==> src/rtl/res_token_emitter.sv <==
// Result-bundle to router-token serialiser: a small bundle FIFO feeding a
// three-state emitter that sends zero, one or two tokens per bundle.
module res_token_emitter #(
  parameter int DEPTH  = 2,
  parameter int DATA_W = 32,
  parameter int GEN_W  = 12,
  parameter int NODE_W = 16
) (
  input  logic              clk,
  input  logic              rst_n,
  input  logic              in_valid_i,
  output logic              in_ready_o,
  input  logic [DATA_W-1:0] opr0_i,
  input  logic [GEN_W-1:0]  gen_i,
  input  logic              t_next_lr_i,
  input  logic              t_next_uni_opr_i,
  input  logic [NODE_W-1:0] t_next_node_i,
  input  logic              f_next_lr_i,
  input  logic              f_next_uni_opr_i,
  input  logic [NODE_W-1:0] f_next_node_i,
  input  logic              cp_i,
  input  logic              terminate_i,
  input  logic              pe_out_i,
  input  logic [2:0]        pe_num_i,
  output logic              tok_valid_o,
  input  logic              tok_ready_i,
  output logic [DATA_W-1:0] tok_data_o,
  output logic [GEN_W-1:0]  tok_gen_o,
  output logic [NODE_W-1:0] tok_node_o,
  output logic              tok_lr_o,
  output logic              tok_uni_opr_o,
  output logic              tok_pe_out_o,
  output logic [2:0]        tok_pe_num_o,
  output logic              term_o,
  output logic              busy_o,
  output logic [15:0]       tok_cnt_o
);

  localparam int AW = (DEPTH > 1) ? $clog2(DEPTH) : 1;
  localparam logic [AW:0] FULL_CNT = (AW+1)'(DEPTH);

  typedef struct packed {
    logic [DATA_W-1:0] opr0;
    logic [GEN_W-1:0]  gen;
    logic              t_lr;
    logic              t_uni;
    logic [NODE_W-1:0] t_node;
    logic              f_lr;
    logic              f_uni;
    logic [NODE_W-1:0] f_node;
    logic              cp;
    logic              term;
    logic              pe_out;
    logic [2:0]        pe_num;
  } bundle_t;

  typedef enum logic [1:0] {IDLE, EMIT_T, EMIT_F} state_t;

  // Token port: tok_valid_o stays high with all fields frozen until
  // tok_valid_o && tok_ready_i is seen on a rising edge; only then may it move.
  bundle_t           r_mem [DEPTH];
  logic [AW-1:0]     r_wr_ptr;
  logic [AW-1:0]     r_rd_ptr;
  logic [AW:0]       r_count;

  state_t            r_state;
  logic              r_tok_valid;
  logic [DATA_W-1:0] r_tok_data;
  logic [GEN_W-1:0]  r_tok_gen;
  logic [NODE_W-1:0] r_tok_node;
  logic              r_tok_lr;
  logic              r_tok_uni;
  logic              r_tok_pe_out;
  logic [2:0]        r_tok_pe_num;
  logic              r_cp;
  logic [NODE_W-1:0] r_f_node;
  logic              r_f_lr;
  logic              r_f_uni;
  logic              r_term;
  logic [15:0]       r_tok_cnt;

  bundle_t w_in_bundle;
  bundle_t w_head;
  logic    w_full;
  logic    w_empty;
  logic    w_push;
  logic    w_pop;
  logic    w_hs;
  logic    w_to_f;
  logic    w_advance;

  always_comb begin
    w_in_bundle        = '0;
    w_in_bundle.opr0   = opr0_i;
    w_in_bundle.gen    = gen_i;
    w_in_bundle.t_lr   = t_next_lr_i;
    w_in_bundle.t_uni  = t_next_uni_opr_i;
    w_in_bundle.t_node = t_next_node_i;
    w_in_bundle.f_lr   = f_next_lr_i;
    w_in_bundle.f_uni  = f_next_uni_opr_i;
    w_in_bundle.f_node = f_next_node_i;
    w_in_bundle.cp     = cp_i;
    w_in_bundle.term   = terminate_i;
    w_in_bundle.pe_out = pe_out_i;
    w_in_bundle.pe_num = pe_num_i;
  end

  assign w_head  = r_mem[r_rd_ptr];
  assign w_full  = (r_count == FULL_CNT);
  assign w_empty = (r_count == '0);
  // Push is gated on the registered full flag, so a pop cannot open a slot
  // for the same cycle.
  assign w_push  = in_valid_i && !w_full;

  assign w_hs      = r_tok_valid && tok_ready_i;
  assign w_to_f    = (r_state == EMIT_T) && r_cp && w_hs;
  assign w_advance = (r_state == IDLE) || (w_hs && !w_to_f);
  assign w_pop     = w_advance && !w_empty;

  always_ff @(posedge clk) begin
    if (w_push) r_mem[r_wr_ptr] <= w_in_bundle;
  end

  always_ff @(posedge clk or negedge rst_n) begin
    if (!rst_n) begin
      r_wr_ptr <= '0;
      r_rd_ptr <= '0;
      r_count  <= '0;
    end else begin
      if (w_push) r_wr_ptr <= r_wr_ptr + AW'(1);
      if (w_pop)  r_rd_ptr <= r_rd_ptr + AW'(1);
      case ({w_push, w_pop})
        2'b10:   r_count <= r_count + (AW+1)'(1);
        2'b01:   r_count <= r_count - (AW+1)'(1);
        default: r_count <= r_count;
      endcase
    end
  end

  always_ff @(posedge clk or negedge rst_n) begin
    if (!rst_n) begin
      r_state      <= IDLE;
      r_tok_valid  <= 1'b0;
      r_tok_data   <= '0;
      r_tok_gen    <= '0;
      r_tok_node   <= '0;
      r_tok_lr     <= 1'b0;
      r_tok_uni    <= 1'b0;
      r_tok_pe_out <= 1'b0;
      r_tok_pe_num <= '0;
      r_cp         <= 1'b0;
      r_f_node     <= '0;
      r_f_lr       <= 1'b0;
      r_f_uni      <= 1'b0;
      r_term       <= 1'b0;
      r_tok_cnt    <= '0;
    end else begin
      r_term <= 1'b0;
      if (w_hs) r_tok_cnt <= r_tok_cnt + 16'd1;
      if (w_to_f) begin
        r_state    <= EMIT_F;
        r_tok_node <= r_f_node;
        r_tok_lr   <= r_f_lr;
        r_tok_uni  <= r_f_uni;
      end else if (w_advance) begin
        if (w_empty) begin
          r_state     <= IDLE;
          r_tok_valid <= 1'b0;
        end else if (w_head.term) begin
          // Terminate wins over copy: consume the bundle, pulse, emit nothing.
          r_term      <= 1'b1;
          r_state     <= IDLE;
          r_tok_valid <= 1'b0;
        end else begin
          r_state      <= EMIT_T;
          r_tok_valid  <= 1'b1;
          r_tok_data   <= w_head.opr0;
          r_tok_gen    <= w_head.gen;
          r_tok_node   <= w_head.t_node;
          r_tok_lr     <= w_head.t_lr;
          r_tok_uni    <= w_head.t_uni;
          r_tok_pe_out <= w_head.pe_out;
          r_tok_pe_num <= w_head.pe_num;
          r_cp         <= w_head.cp;
          r_f_node     <= w_head.f_node;
          r_f_lr       <= w_head.f_lr;
          r_f_uni      <= w_head.f_uni;
        end
      end
    end
  end

  assign in_ready_o    = !w_full;
  assign tok_valid_o   = r_tok_valid;
  assign tok_data_o    = r_tok_data;
  assign tok_gen_o     = r_tok_gen;
  assign tok_node_o    = r_tok_node;
  assign tok_lr_o      = r_tok_lr;
  assign tok_uni_opr_o = r_tok_uni;
  assign tok_pe_out_o  = r_tok_pe_out;
  assign tok_pe_num_o  = r_tok_pe_num;
  assign term_o        = r_term;
  assign busy_o        = !w_empty || (r_state != IDLE);
  assign tok_cnt_o     = r_tok_cnt;

endmodule

==> config.mk <==
export PLATFORM = asap7
export DESIGN_NAME = res_token_emitter
export DESIGN_NICKNAME = d
export VERILOG_FILES = /design/src/rtl/res_token_emitter.sv
export SDC_FILE = /design/constraint.sdc
export NUM_CORES = 1
export LEC_CHECK = 0
export BUFFER_PORTS_ARGS = -buffer_cell BUFx2_ASAP7_75t_R
export CORE_MARGIN = 1.2
export CORE_UTILIZATION = 58
export CORNER = BC
export DETAILED_ROUTE_END_ITERATION = 10
export PLACE_DENSITY = 0.82
export SLEW_MARGIN = 20
export SYNTH_ARGS = -nofsm -noshare
export SYNTH_HDL_FRONTEND = slang
export SYNTH_SLANG_ARGS = --single-unit
==> constraint.sdc <==
# times in ps, capacitances in fF
create_clock -name clk -period 260 [get_ports clk]
set_input_delay 39 -clock clk [delete_from_list [all_inputs] [get_ports clk]]
set_output_delay 39 -clock clk [all_outputs]
set_load 2 [all_outputs]
==> impl_metrics.env, run 1 <==
export IMPL_status="complete, but fails checks"
export IMPL_violations="max-slew violations, negative setup slack"
export IMPL_tightest_slew_ps=459.2
export IMPL_postRouteWirelength_mm=3.767
export IMPL_io_pins=176
export IMPL_syn_to_final_growth_pct=28.68
export IMPL_setup_viol_count_final=43
export IMPL_vias=12790
export IMPL_die_area_um2=382.3
export IMPL_dr_pass1_iters=4
export IMPL_grt_start_max_net_pins=171
export IMPL_synth_cells=1223
export IMPL_synth_async_reset_ratio_pct=38.79
export IMPL_clockRootBuffer="BUFx4"
export IMPL_ant_nets=0
export IMPL_crit_buf_inv=2
export IMPL_portBuffers=175
export IMPL_yosys_cell_types_count=29
export IMPL_syn_cell_area_um2=170.7
export IMPL_ys_seq_area_share_pct=53.60
export IMPL_fp_dieW_um=19.55
export IMPL_total_power_mw=8.526
export IMPL_grt_pass1_vias=12290
export IMPL_place_congestion=0.5283
export IMPL_row_count=62
export IMPL_multi_input_area_um2=64.05
export IMPL_dp_hpwl_mm=2.121
export IMPL_grt_use_total_pct=11.43
export IMPL_avgRoutedWirePerCell_um=1.927
export IMPL_crit_path_max_incr_delay_ps=58
export IMPL_viasPerCell=6.541
export IMPL_critical_path_slowest_cell="NAND2x1"
export IMPL_grt_overflow=0
export IMPL_arrival_ps=408
export IMPL_start_kind="flip-flop"
export IMPL_pre_cts_ws_ps=32.50
export IMPL_fin_ws_ps=-90.13
export IMPL_drc=0
export IMPL_hp_class="input port to flip-flop"
export IMPL_start_util_pct=59.74
export IMPL_rsz0062_at_grt="false"
export IMPL_drt_iter0_drc=333
export IMPL_regArea_um2=91.47
export IMPL_maxCapViolCount=0
export IMPL_die_h_um=19.55
export IMPL_crit_family="simple AND/OR/NAND/NOR gates"
export IMPL_timing_fmax_mhz=2856
export IMPL_numCtsBuffers=31
export IMPL_setup_worst_path_class="flip-flop to flip-flop"
export IMPL_core_area_um2=285.7
export IMPL_clock_sinks=281
export IMPL_cp_required_ps=318
export IMPL_slew_viol_final=75
export IMPL_cts_resized=0
export IMPL_syn_area_per_cell_um2=0.1395
export IMPL_p_leak_nw=116.2
export IMPL_fin_crit_sh_pct=134.7
export IMPL_fin_crit_ps=350.1
export IMPL_antenna_cells=0
export IMPL_hold_ws_ps=3.402
export IMPL_worst_path_max_fanout=170
export IMPL_synthFlopType="DFFHQNx1"
export IMPL_peakVddDrop_mv=17.68
export IMPL_h_tree_depth=1
export IMPL_endpoint_kind="flip-flop"
export IMPL_grt_pass1_wl_mm=5.894
export IMPL_synth_seq_cells=281
export IMPL_cts_tree="done"
export IMPL_postCtsHoldBufs=287
export IMPL_fin_skew_ps=6.503
export IMPL_worstPathCellList="INVx3 > BUFx24 > NAND2x1 > OA211x2 > AO221x1"
export IMPL_nets=1896
export IMPL_drive_gt1_share_pct=39.49
export IMPL_clock_latency_ps=76
export IMPL_cts_setup_buffers=0
export IMPL_fillCellCount=1213
export IMPL_clockBufferDepth=3
export IMPL_slew_headroom_pct=-43.49
export IMPL_clkTransAtPathRegs_ps=13
export IMPL_powerDensity_nw_per_um2=38820
export IMPL_yosys_warnings=1
export IMPL_finalHoldViolCount=0
## logic make-up after synthesis
family | Yosys count | share of synthesized area, %
AOI/OAI and AO/OA | 358 | 20.87
xor gates and xnor gates | 14 | 1.324
buffers and inverters | 275 | 9.013
DFF | 281 | 53.60
other | 1 | 0.02563
and+or+nand+nor | 294 | 15.16
## layout make-up
cell class                      instances  share of cell area, %
Tie cell                              109                  2.171
Clock inverter                          3                0.07303
Timing Repair Buffer                  520                  18.07
Inverter                              197                  3.957
Sequential cell                       281                  41.65
Clock buffer                           55                  3.260
Multi-Input combinational cell        666                  29.17
Tap cell                              124                  1.647
## Yosys cell counts (13+ instances only)
cell,n,area [um2]
AO21x1,213,18.63
AO21x2,30,3.062
INVx1,195,8.529
DFFHQNx1,172,50.16
BUFx2,60,4.374
BUFx3,13,1.137
DFFASRHQNx1,109,41.32
XNOR2x2,13,2.085
AO221x1,19,2.770
OA211x2,87,10.15
NAND2x1,91,7.961
NOR2x1,178,15.57
## placed cells by master, fill, tap and decap left out
master         n
BUFx2        509
AO21x1       213
INVx1        197
NOR2x1       178
DFFHQNx1     172
DFFASRHQNx1  109
TIEHIx1      109
NAND2x1       90
OA211x2       87
AO21x2        30
BUFx8         28
AO221x1       19
BUFx6f        17
XNOR2x2       13
BUFx3         12
OR3x1          7
AND2x2         5
OR2x2          4
OR5x1          4
OAI21x1        4
BUFx4          4
BUFx4f         4
OA21x2         3
INVx3          2
AND3x4         2
INVx4          1
AND3x1         1
NAND2x2        1
OR4x1          1
AOI21x1        1
AO32x1         1
AND5x1         1
XNOR2x1        1
BUFx24         1
## power breakdown
part | internal (mW) | switching, mW | total [mW]
combinational | 1.98 | 1.81 | 3.79
sequential | 2.98 | 0.536 | 3.51
clock | 0.658 | 0.569 | 1.23
## stage by stage
step	util (%)	cells	TNS (ps)	instance area, um2
2_1_floorplan	-	1331	0	175.4
3_3_place_gp	66.28	1582	0	189.3
3_5_place_dp	66.28	1582	0	189.3
4_1_cts	76.16	1927	0	217.6
5_1_grt	76.88	1955	0	219.6
6_report	76.88	1955	-2647	219.6
## layer usage
metal  vias to the layer above  track usage [%]  wire (um)
M1                        4984                -          -
M2                        6762            24.32       1229
M3                         884            25.43       1989
M4                         158            2.589        400
M5                           0            3.024        148
M6                           0                0          0
M7                           -                0          0
## sequential cells by signal (all words and copies together), names as in the netlist, 2 cells and up
signal and flops:
r_state 2, r_count 2, tok_data_o 32, tok_pe_num_o 3, tok_node_o 16, tok_cnt_o 16
tok_gen_o 12, r_mem 172, r_f_node 16
## worst register-to-register path, delay by kind of cell (launching register included)
kind,cells,stage delay (ps)
simple gates,1,198
flops,1,51
compound gates,2,45
buf+inv,2,38
## path summary, 6_finish.rpt
path | slack (ps) | endpoint | start | cells past startpoint
setup / recovery | -90 | tok_node_o[11]$_DFFE_PN0P_ | r_rd_ptr$_DFFE_PN0P_ | 5
max in group asynchronous | 198 | r_f_node[5]$_DFFE_PN0P_ | rst_n | 5
setup reg to reg | -90 | tok_node_o[11]$_DFFE_PN0P_ | r_rd_ptr$_DFFE_PN0P_ | 5
hold reg to reg | 43 | tok_cnt_o[15]$_DFFE_PN0P_ | tok_cnt_o[15]$_DFFE_PN0P_ | 2
hold / removal | 3 | r_mem[0][9]$_DFFE_PP_ | f_next_node_i[3] | 4
min in group asynchronous | 15 | tok_data_o[27]$_DFFE_PN0P_ | rst_n | 5
No activity file was read; power rests on OpenSTA's default activity.
==> inputs of run 2 (changes only) <==
==> constraint.sdc (replaced) <==
# times in ps, capacitances in fF
create_clock -name clk -period 260 [get_ports clk]
set_input_delay 13 -clock clk [delete_from_list [all_inputs] [get_ports clk]]
set_output_delay 13 -clock clk [all_outputs]
set_load 2 [all_outputs]
==> impl_metrics.env, run 2 (synthesized netlist as in run 1, its figures left out) <==
export IMPL_cts_tree="done"
export IMPL_worst_path_max_fanout=21
export IMPL_largest_register_ffs=172
export IMPL_powerDensity_nw_per_um2=37510
export IMPL_clockBufferDepth=3
export IMPL_antenna_cells=0
export IMPL_setup_viol_count_final=0
export IMPL_clock_sinks=281
export IMPL_grt_pass1_vias=12340
export IMPL_crit_path_max_incr_delay_ps=52
export IMPL_die_area_um2=382.3
export IMPL_numCtsBuffers=31
export IMPL_worstPathCellList="AND2x2 > AO21x1 > OA211x2 > BUFx3 > OA211x2 > AO221x1"
export IMPL_place_congestion=0.5346
export IMPL_drt_iter0_drc=357
export IMPL_peakVddDrop_mv=14.01
export IMPL_viasPerCell=6.624
export IMPL_cts_resized=0
export IMPL_arrival_ps=318
export IMPL_largest_register="r_mem"
export IMPL_syn_to_final_growth_pct=38.47
export IMPL_rsz0062_at_grt="false"
export IMPL_start_kind="flip-flop"
export IMPL_final_util_pct=82.73
export IMPL_tightest_slew_ps=122.2
export IMPL_crit_buf_inv=1
export IMPL_portBuffers=175
export IMPL_wl_m2_mm=1.346
export IMPL_avgRoutedWirePerCell_um=2.042
export IMPL_m3WireLength_mm=2.394
export IMPL_final_cell_mix="BUFx2 (719), AO21x1 (213), INVx1 (195)"
export IMPL_dp_hpwl_mm=2.124
export IMPL_grt_start_max_net_pins=84
export IMPL_critical_path_slowest_cell="DFFASRHQNx1"
export IMPL_row_count=62
export IMPL_fin_ws_ps=12.18
export IMPL_io_pins=176
export IMPL_slew_headroom_pct=61.81
export IMPL_status="completed"
export IMPL_hp_class="input port to flip-flop"
export IMPL_start_util_pct=59.74
export IMPL_dr_pass1_iters=4
export IMPL_fin_crit_ps=247.8
export IMPL_vias=14390
export IMPL_fp_dieW_um=19.55
export IMPL_nets=2115
export IMPL_crit_top_cell="OA211x2"
export IMPL_endpoint_kind="flip-flop"
export IMPL_highest_layer="M5"
export IMPL_timing_fmax_mhz=4035
export IMPL_postCtsHoldBufs=330
export IMPL_clock_latency_ps=77
export IMPL_core_area_um2=285.7
export IMPL_h_tree_depth=1
export IMPL_crit_family="compound AO/OA/AOI/OAI gates"
export IMPL_die_h_um=19.55
export IMPL_cts_setup_buffers=0
export IMPL_drive_gt1_share_pct=46.02
export IMPL_ant_nets=0
export IMPL_grt_pass1_wl_mm=6.000
export IMPL_finalHoldViolCount=0
export IMPL_mostFrequentLayoutCell="BUFx2"
export IMPL_fin_crit_sh_pct=95.32
export IMPL_clockRootBuffer="BUFx4"
export IMPL_grt_use_total_pct=11.69
export IMPL_maxCapViolCount=0
export IMPL_cp_required_ps=331
export IMPL_pre_cts_ws_ps=22.08
export IMPL_wl_m4_um=507
export IMPL_tns_ps=0
export IMPL_setup_worst_path_class="flip-flop to flip-flop"
export IMPL_clkTransAtPathRegs_ps=13
export IMPL_grt_overflow=0
export IMPL_slew_viol_final=0
export IMPL_hold_ws_ps=2.409
export IMPL_p_leak_nw=126.5
export IMPL_fin_skew_ps=6.930
export IMPL_postRouteWirelength_mm=4.438
export IMPL_drc=0
-- run 2: path summary, 6_finish.rpt --
kind	startpoint	endpoint	slack (ps)	depth (start not counted)
worst min register to register	tok_cnt_o[15]$_DFFE_PN0P_	tok_cnt_o[15]$_DFFE_PN0P_	43	2
worst max register to register	r_rd_ptr$_DFFE_PN0P_	tok_node_o[7]$_DFFE_PN0P_	12	6
worst max-delay path	r_rd_ptr$_DFFE_PN0P_	tok_node_o[7]$_DFFE_PN0P_	12	6
max in group asynchronous	rst_n	tok_cnt_o[11]$_DFFE_PN0P_	206	7
worst min-delay path	tok_ready_i	r_state[0]$_DFFE_PN0P_	2	6
min in group asynchronous	rst_n	term_o$_DFF_PN0_	6	6
-- run 2: per-stage QoR --
stage          total power [mW]  area (um2)  instances
6_report                  8.864       236.3       2173
5_1_grt                   9.096       236.3       2173
4_1_cts                   8.515       221.5       1970
3_5_place_dp              6.903       189.2       1583
3_3_place_gp              6.853       189.2       1583
2_1_floorplan             6.393       175.4       1331
-- run 2: final cells by class --
type                            instances  area (um2)
Timing Repair Buffer                  739       55.49
Tie cell                              109       4.768
Inverter                              197       8.690
Tap cell                              124       3.616
Multi-Input combinational cell        666       64.05
Sequential cell                       281       91.47
Fill cell                            1025       49.34
Clock buffer                           57       8.223
-- run 2: per-layer routing --
| layer | global-route usage [%] | vias up |
|---|---|---|
| M3 | 26.07 | 1162 |
| M1 | - | 5420 |
| M5 | 2.845 | 0 |
| M6 | 0 | 0 |
| M7 | 0 | - |
| M2 | 24.94 | 7624 |
| M4 | 2.811 | 188 |
-- run 2: worst min-delay path: stages --
cell and delay (ps):
BUFx2 10, BUFx2 11, BUFx2 13, BUFx2 14, NAND2x1 11, AO21x1 17
-- run 2: power breakdown --
group	switching (mW)	total [mW]	leakage, nW	internal [mW]
combinational	1.93	3.98	80.4	2.05
clock	0.583	1.35	6.83	0.772
sequential	0.556	3.53	39.2	2.98
==> inputs of run 3 (changes only) <==
Settings changed: PLACE_DENSITY 0.82 to unset, PLACE_DENSITY_LB_ADDON set to 0.3.
==> impl_metrics.env, run 3 (synthesized netlist as in run 1, its figures left out) <==
export IMPL_dr_pass1_iters=5
export IMPL_maxCapViolCount=0
export IMPL_cts_tree="done"
export IMPL_cp_required_ps=319
export IMPL_fin_cells=2181
export IMPL_hp_class="input port to flip-flop"
export IMPL_syn_to_final_growth_pct=38.62
export IMPL_grt_overflow=0
export IMPL_fp_dieW_um=19.55
export IMPL_largest_register_ffs=172
export IMPL_peakVddDrop_mv=14.21
export IMPL_fin_ws_ps=-1.117
export IMPL_start_util_pct=59.74
export IMPL_clkTransAtPathRegs_ps=13
export IMPL_die_h_um=19.55
export IMPL_arrival_ps=320
export IMPL_drive_gt1_share_pct=46.18
export IMPL_hold_ws_ps=9.849
export IMPL_p_leak_nw=126.6
export IMPL_ant_nets=0
export IMPL_postCtsHoldBufs=329
export IMPL_reg2reg_to="tok_node_o[3]$_DFFE_PN0P_"
export IMPL_timing_fmax_mhz=3830
export IMPL_portBuffers=175
export IMPL_clockBufferDepth=3
export IMPL_nets=2122
export IMPL_setup_viol_count_final=1
export IMPL_grt_use_total_pct=11.70
export IMPL_finalHoldViolCount=0
export IMPL_fillCellCount=1044
export IMPL_numCtsBuffers=31
export IMPL_row_count=62
export IMPL_vias=14380
export IMPL_cp_endpoint="tok_node_o[3]$_DFFE_PN0P_"
export IMPL_cp_startpoint="r_rd_ptr$_DFFE_PN0P_"
export IMPL_worst_path_max_fanout=170
export IMPL_drt_iter0_drc=357
export IMPL_powerDensity_nw_per_um2=37510
export IMPL_h_tree_depth=1
export IMPL_endpoint_kind="flip-flop"
export IMPL_viasPerCell=6.592
export IMPL_slew_headroom_pct=21.97
export IMPL_grt_start_max_net_pins=171
export IMPL_grt_pass1_wl_mm=5.995
export IMPL_avgRoutedWirePerCell_um=2.046
export IMPL_die_area_um2=382.3
export IMPL_grt_pass1_vias=12350
export IMPL_status="complete, but fails checks"
export IMPL_io_pins=176
export IMPL_tightest_slew_ps=249.7
export IMPL_fin_crit_sh_pct=100.4
export IMPL_clockRootBuffer="BUFx4"
export IMPL_dp_hpwl_mm=2.153
export IMPL_clock_sinks=281
export IMPL_ff2ff_path_depth=5
export IMPL_cts_setup_buffers=0
export IMPL_violations="negative setup slack"
export IMPL_final_util_pct=82.82
export IMPL_final_cell_mix="BUFx2 (728), AO21x1 (213), INVx1 (196)"
export IMPL_setup_worst_path_class="flip-flop to flip-flop"
export IMPL_drc=0
export IMPL_antenna_cells=0
export IMPL_start_kind="flip-flop"
export IMPL_slew_viol_final=0
export IMPL_postRouteWirelength_mm=4.463
export IMPL_mostFrequentLayoutCell="BUFx2"
export IMPL_tns_ps=-1.117
export IMPL_place_congestion=0.5355
export IMPL_largest_register="r_mem"
export IMPL_cts_resized=0
export IMPL_clock_latency_ps=78
export IMPL_placed_cells=1585
export IMPL_rr_startpoint="r_rd_ptr$_DFFE_PN0P_"
export IMPL_fin_skew_ps=6.930
export IMPL_fin_crit_ps=261.1
export IMPL_core_area_um2=285.7
export IMPL_r2r_slack_ps=-1
==> run 3: cell count changes in the layout (fill, tap and decap cells not counted), sizes merged <==
cell,change
BUF,+6
INV,+2
==> run 3: worst min-delay path by stage <==
stage                     cells past startpoint                          to              start  slack, ps
after floorplan                               0      r_count[0]$_DFFE_PN0P_              rst_n         -4
after global placement                        1  tok_data_o[19]$_DFFE_PN0P_              rst_n         21
after detailed placement                      1  tok_data_o[18]$_DFFE_PN0P_              rst_n         21
after CTS                                     2      r_mem[0][36]$_DFFE_PP_  t_next_node_i[12]        -50
after global routing                          7      r_mem[1][66]$_DFFE_PP_         opr0_i[12]          7
final                                         7      r_mem[1][66]$_DFFE_PP_         opr0_i[12]         10
==> run 3: critical path, cell delays in order (launching register included) <==
cell and delay (ps):
DFFASRHQNx1 52, INVx3 10, BUFx24 27, NAND2x1 41, OA211x2 24, AO221x1 17
==> run 3: routing by layer <==
metal  global-route usage (%)  wire (um)  vias up  share of wire [%]
M7                          0          0        -                  0
M1                          -          -     5435                  -
M5                      2.760        188        2                4.2
M4                      2.619        467      179                 10
M3                      26.00       2444     1106                 55
M6                          0          0        0                  0
M2                      25.34       1362     7655                 31
==> run 3: per-stage QoR <==
step	instance area (um2)	setup WS [ps]	total power, mW
floorplan	175.4	51.51	6.393
detailed placement	189.5	29.87	6.932
finish	236.6	-1.117	8.874
global placement	189.5	33.14	6.880
global route	236.6	-0.9580	9.097
CTS	221.3	24.84	8.486
==> run 3: power by group <==
part | switching (mW) | internal (mW)
logic | 1.94 | 2.09
registers | 0.559 | 2.98
clock network | 0.583 | 0.725
total | 3.08 | 5.79
==> run 3: layout make-up <==
class / instances / area [um2] / share of cell area (%)
clock buffers: 56 / 7.713 / 3.260
tie cells: 109 / 4.768 / 2.015
well taps: 124 / 3.616 / 1.528
flip-flops and latches: 281 / 91.47 / 38.67
inverters: 197 / 8.690 / 3.673
clock inverters: 2 / 0.1166 / 0.04930
repair buffers: 746 / 56.15 / 23.73
multi-input cells: 666 / 64.05 / 27.07
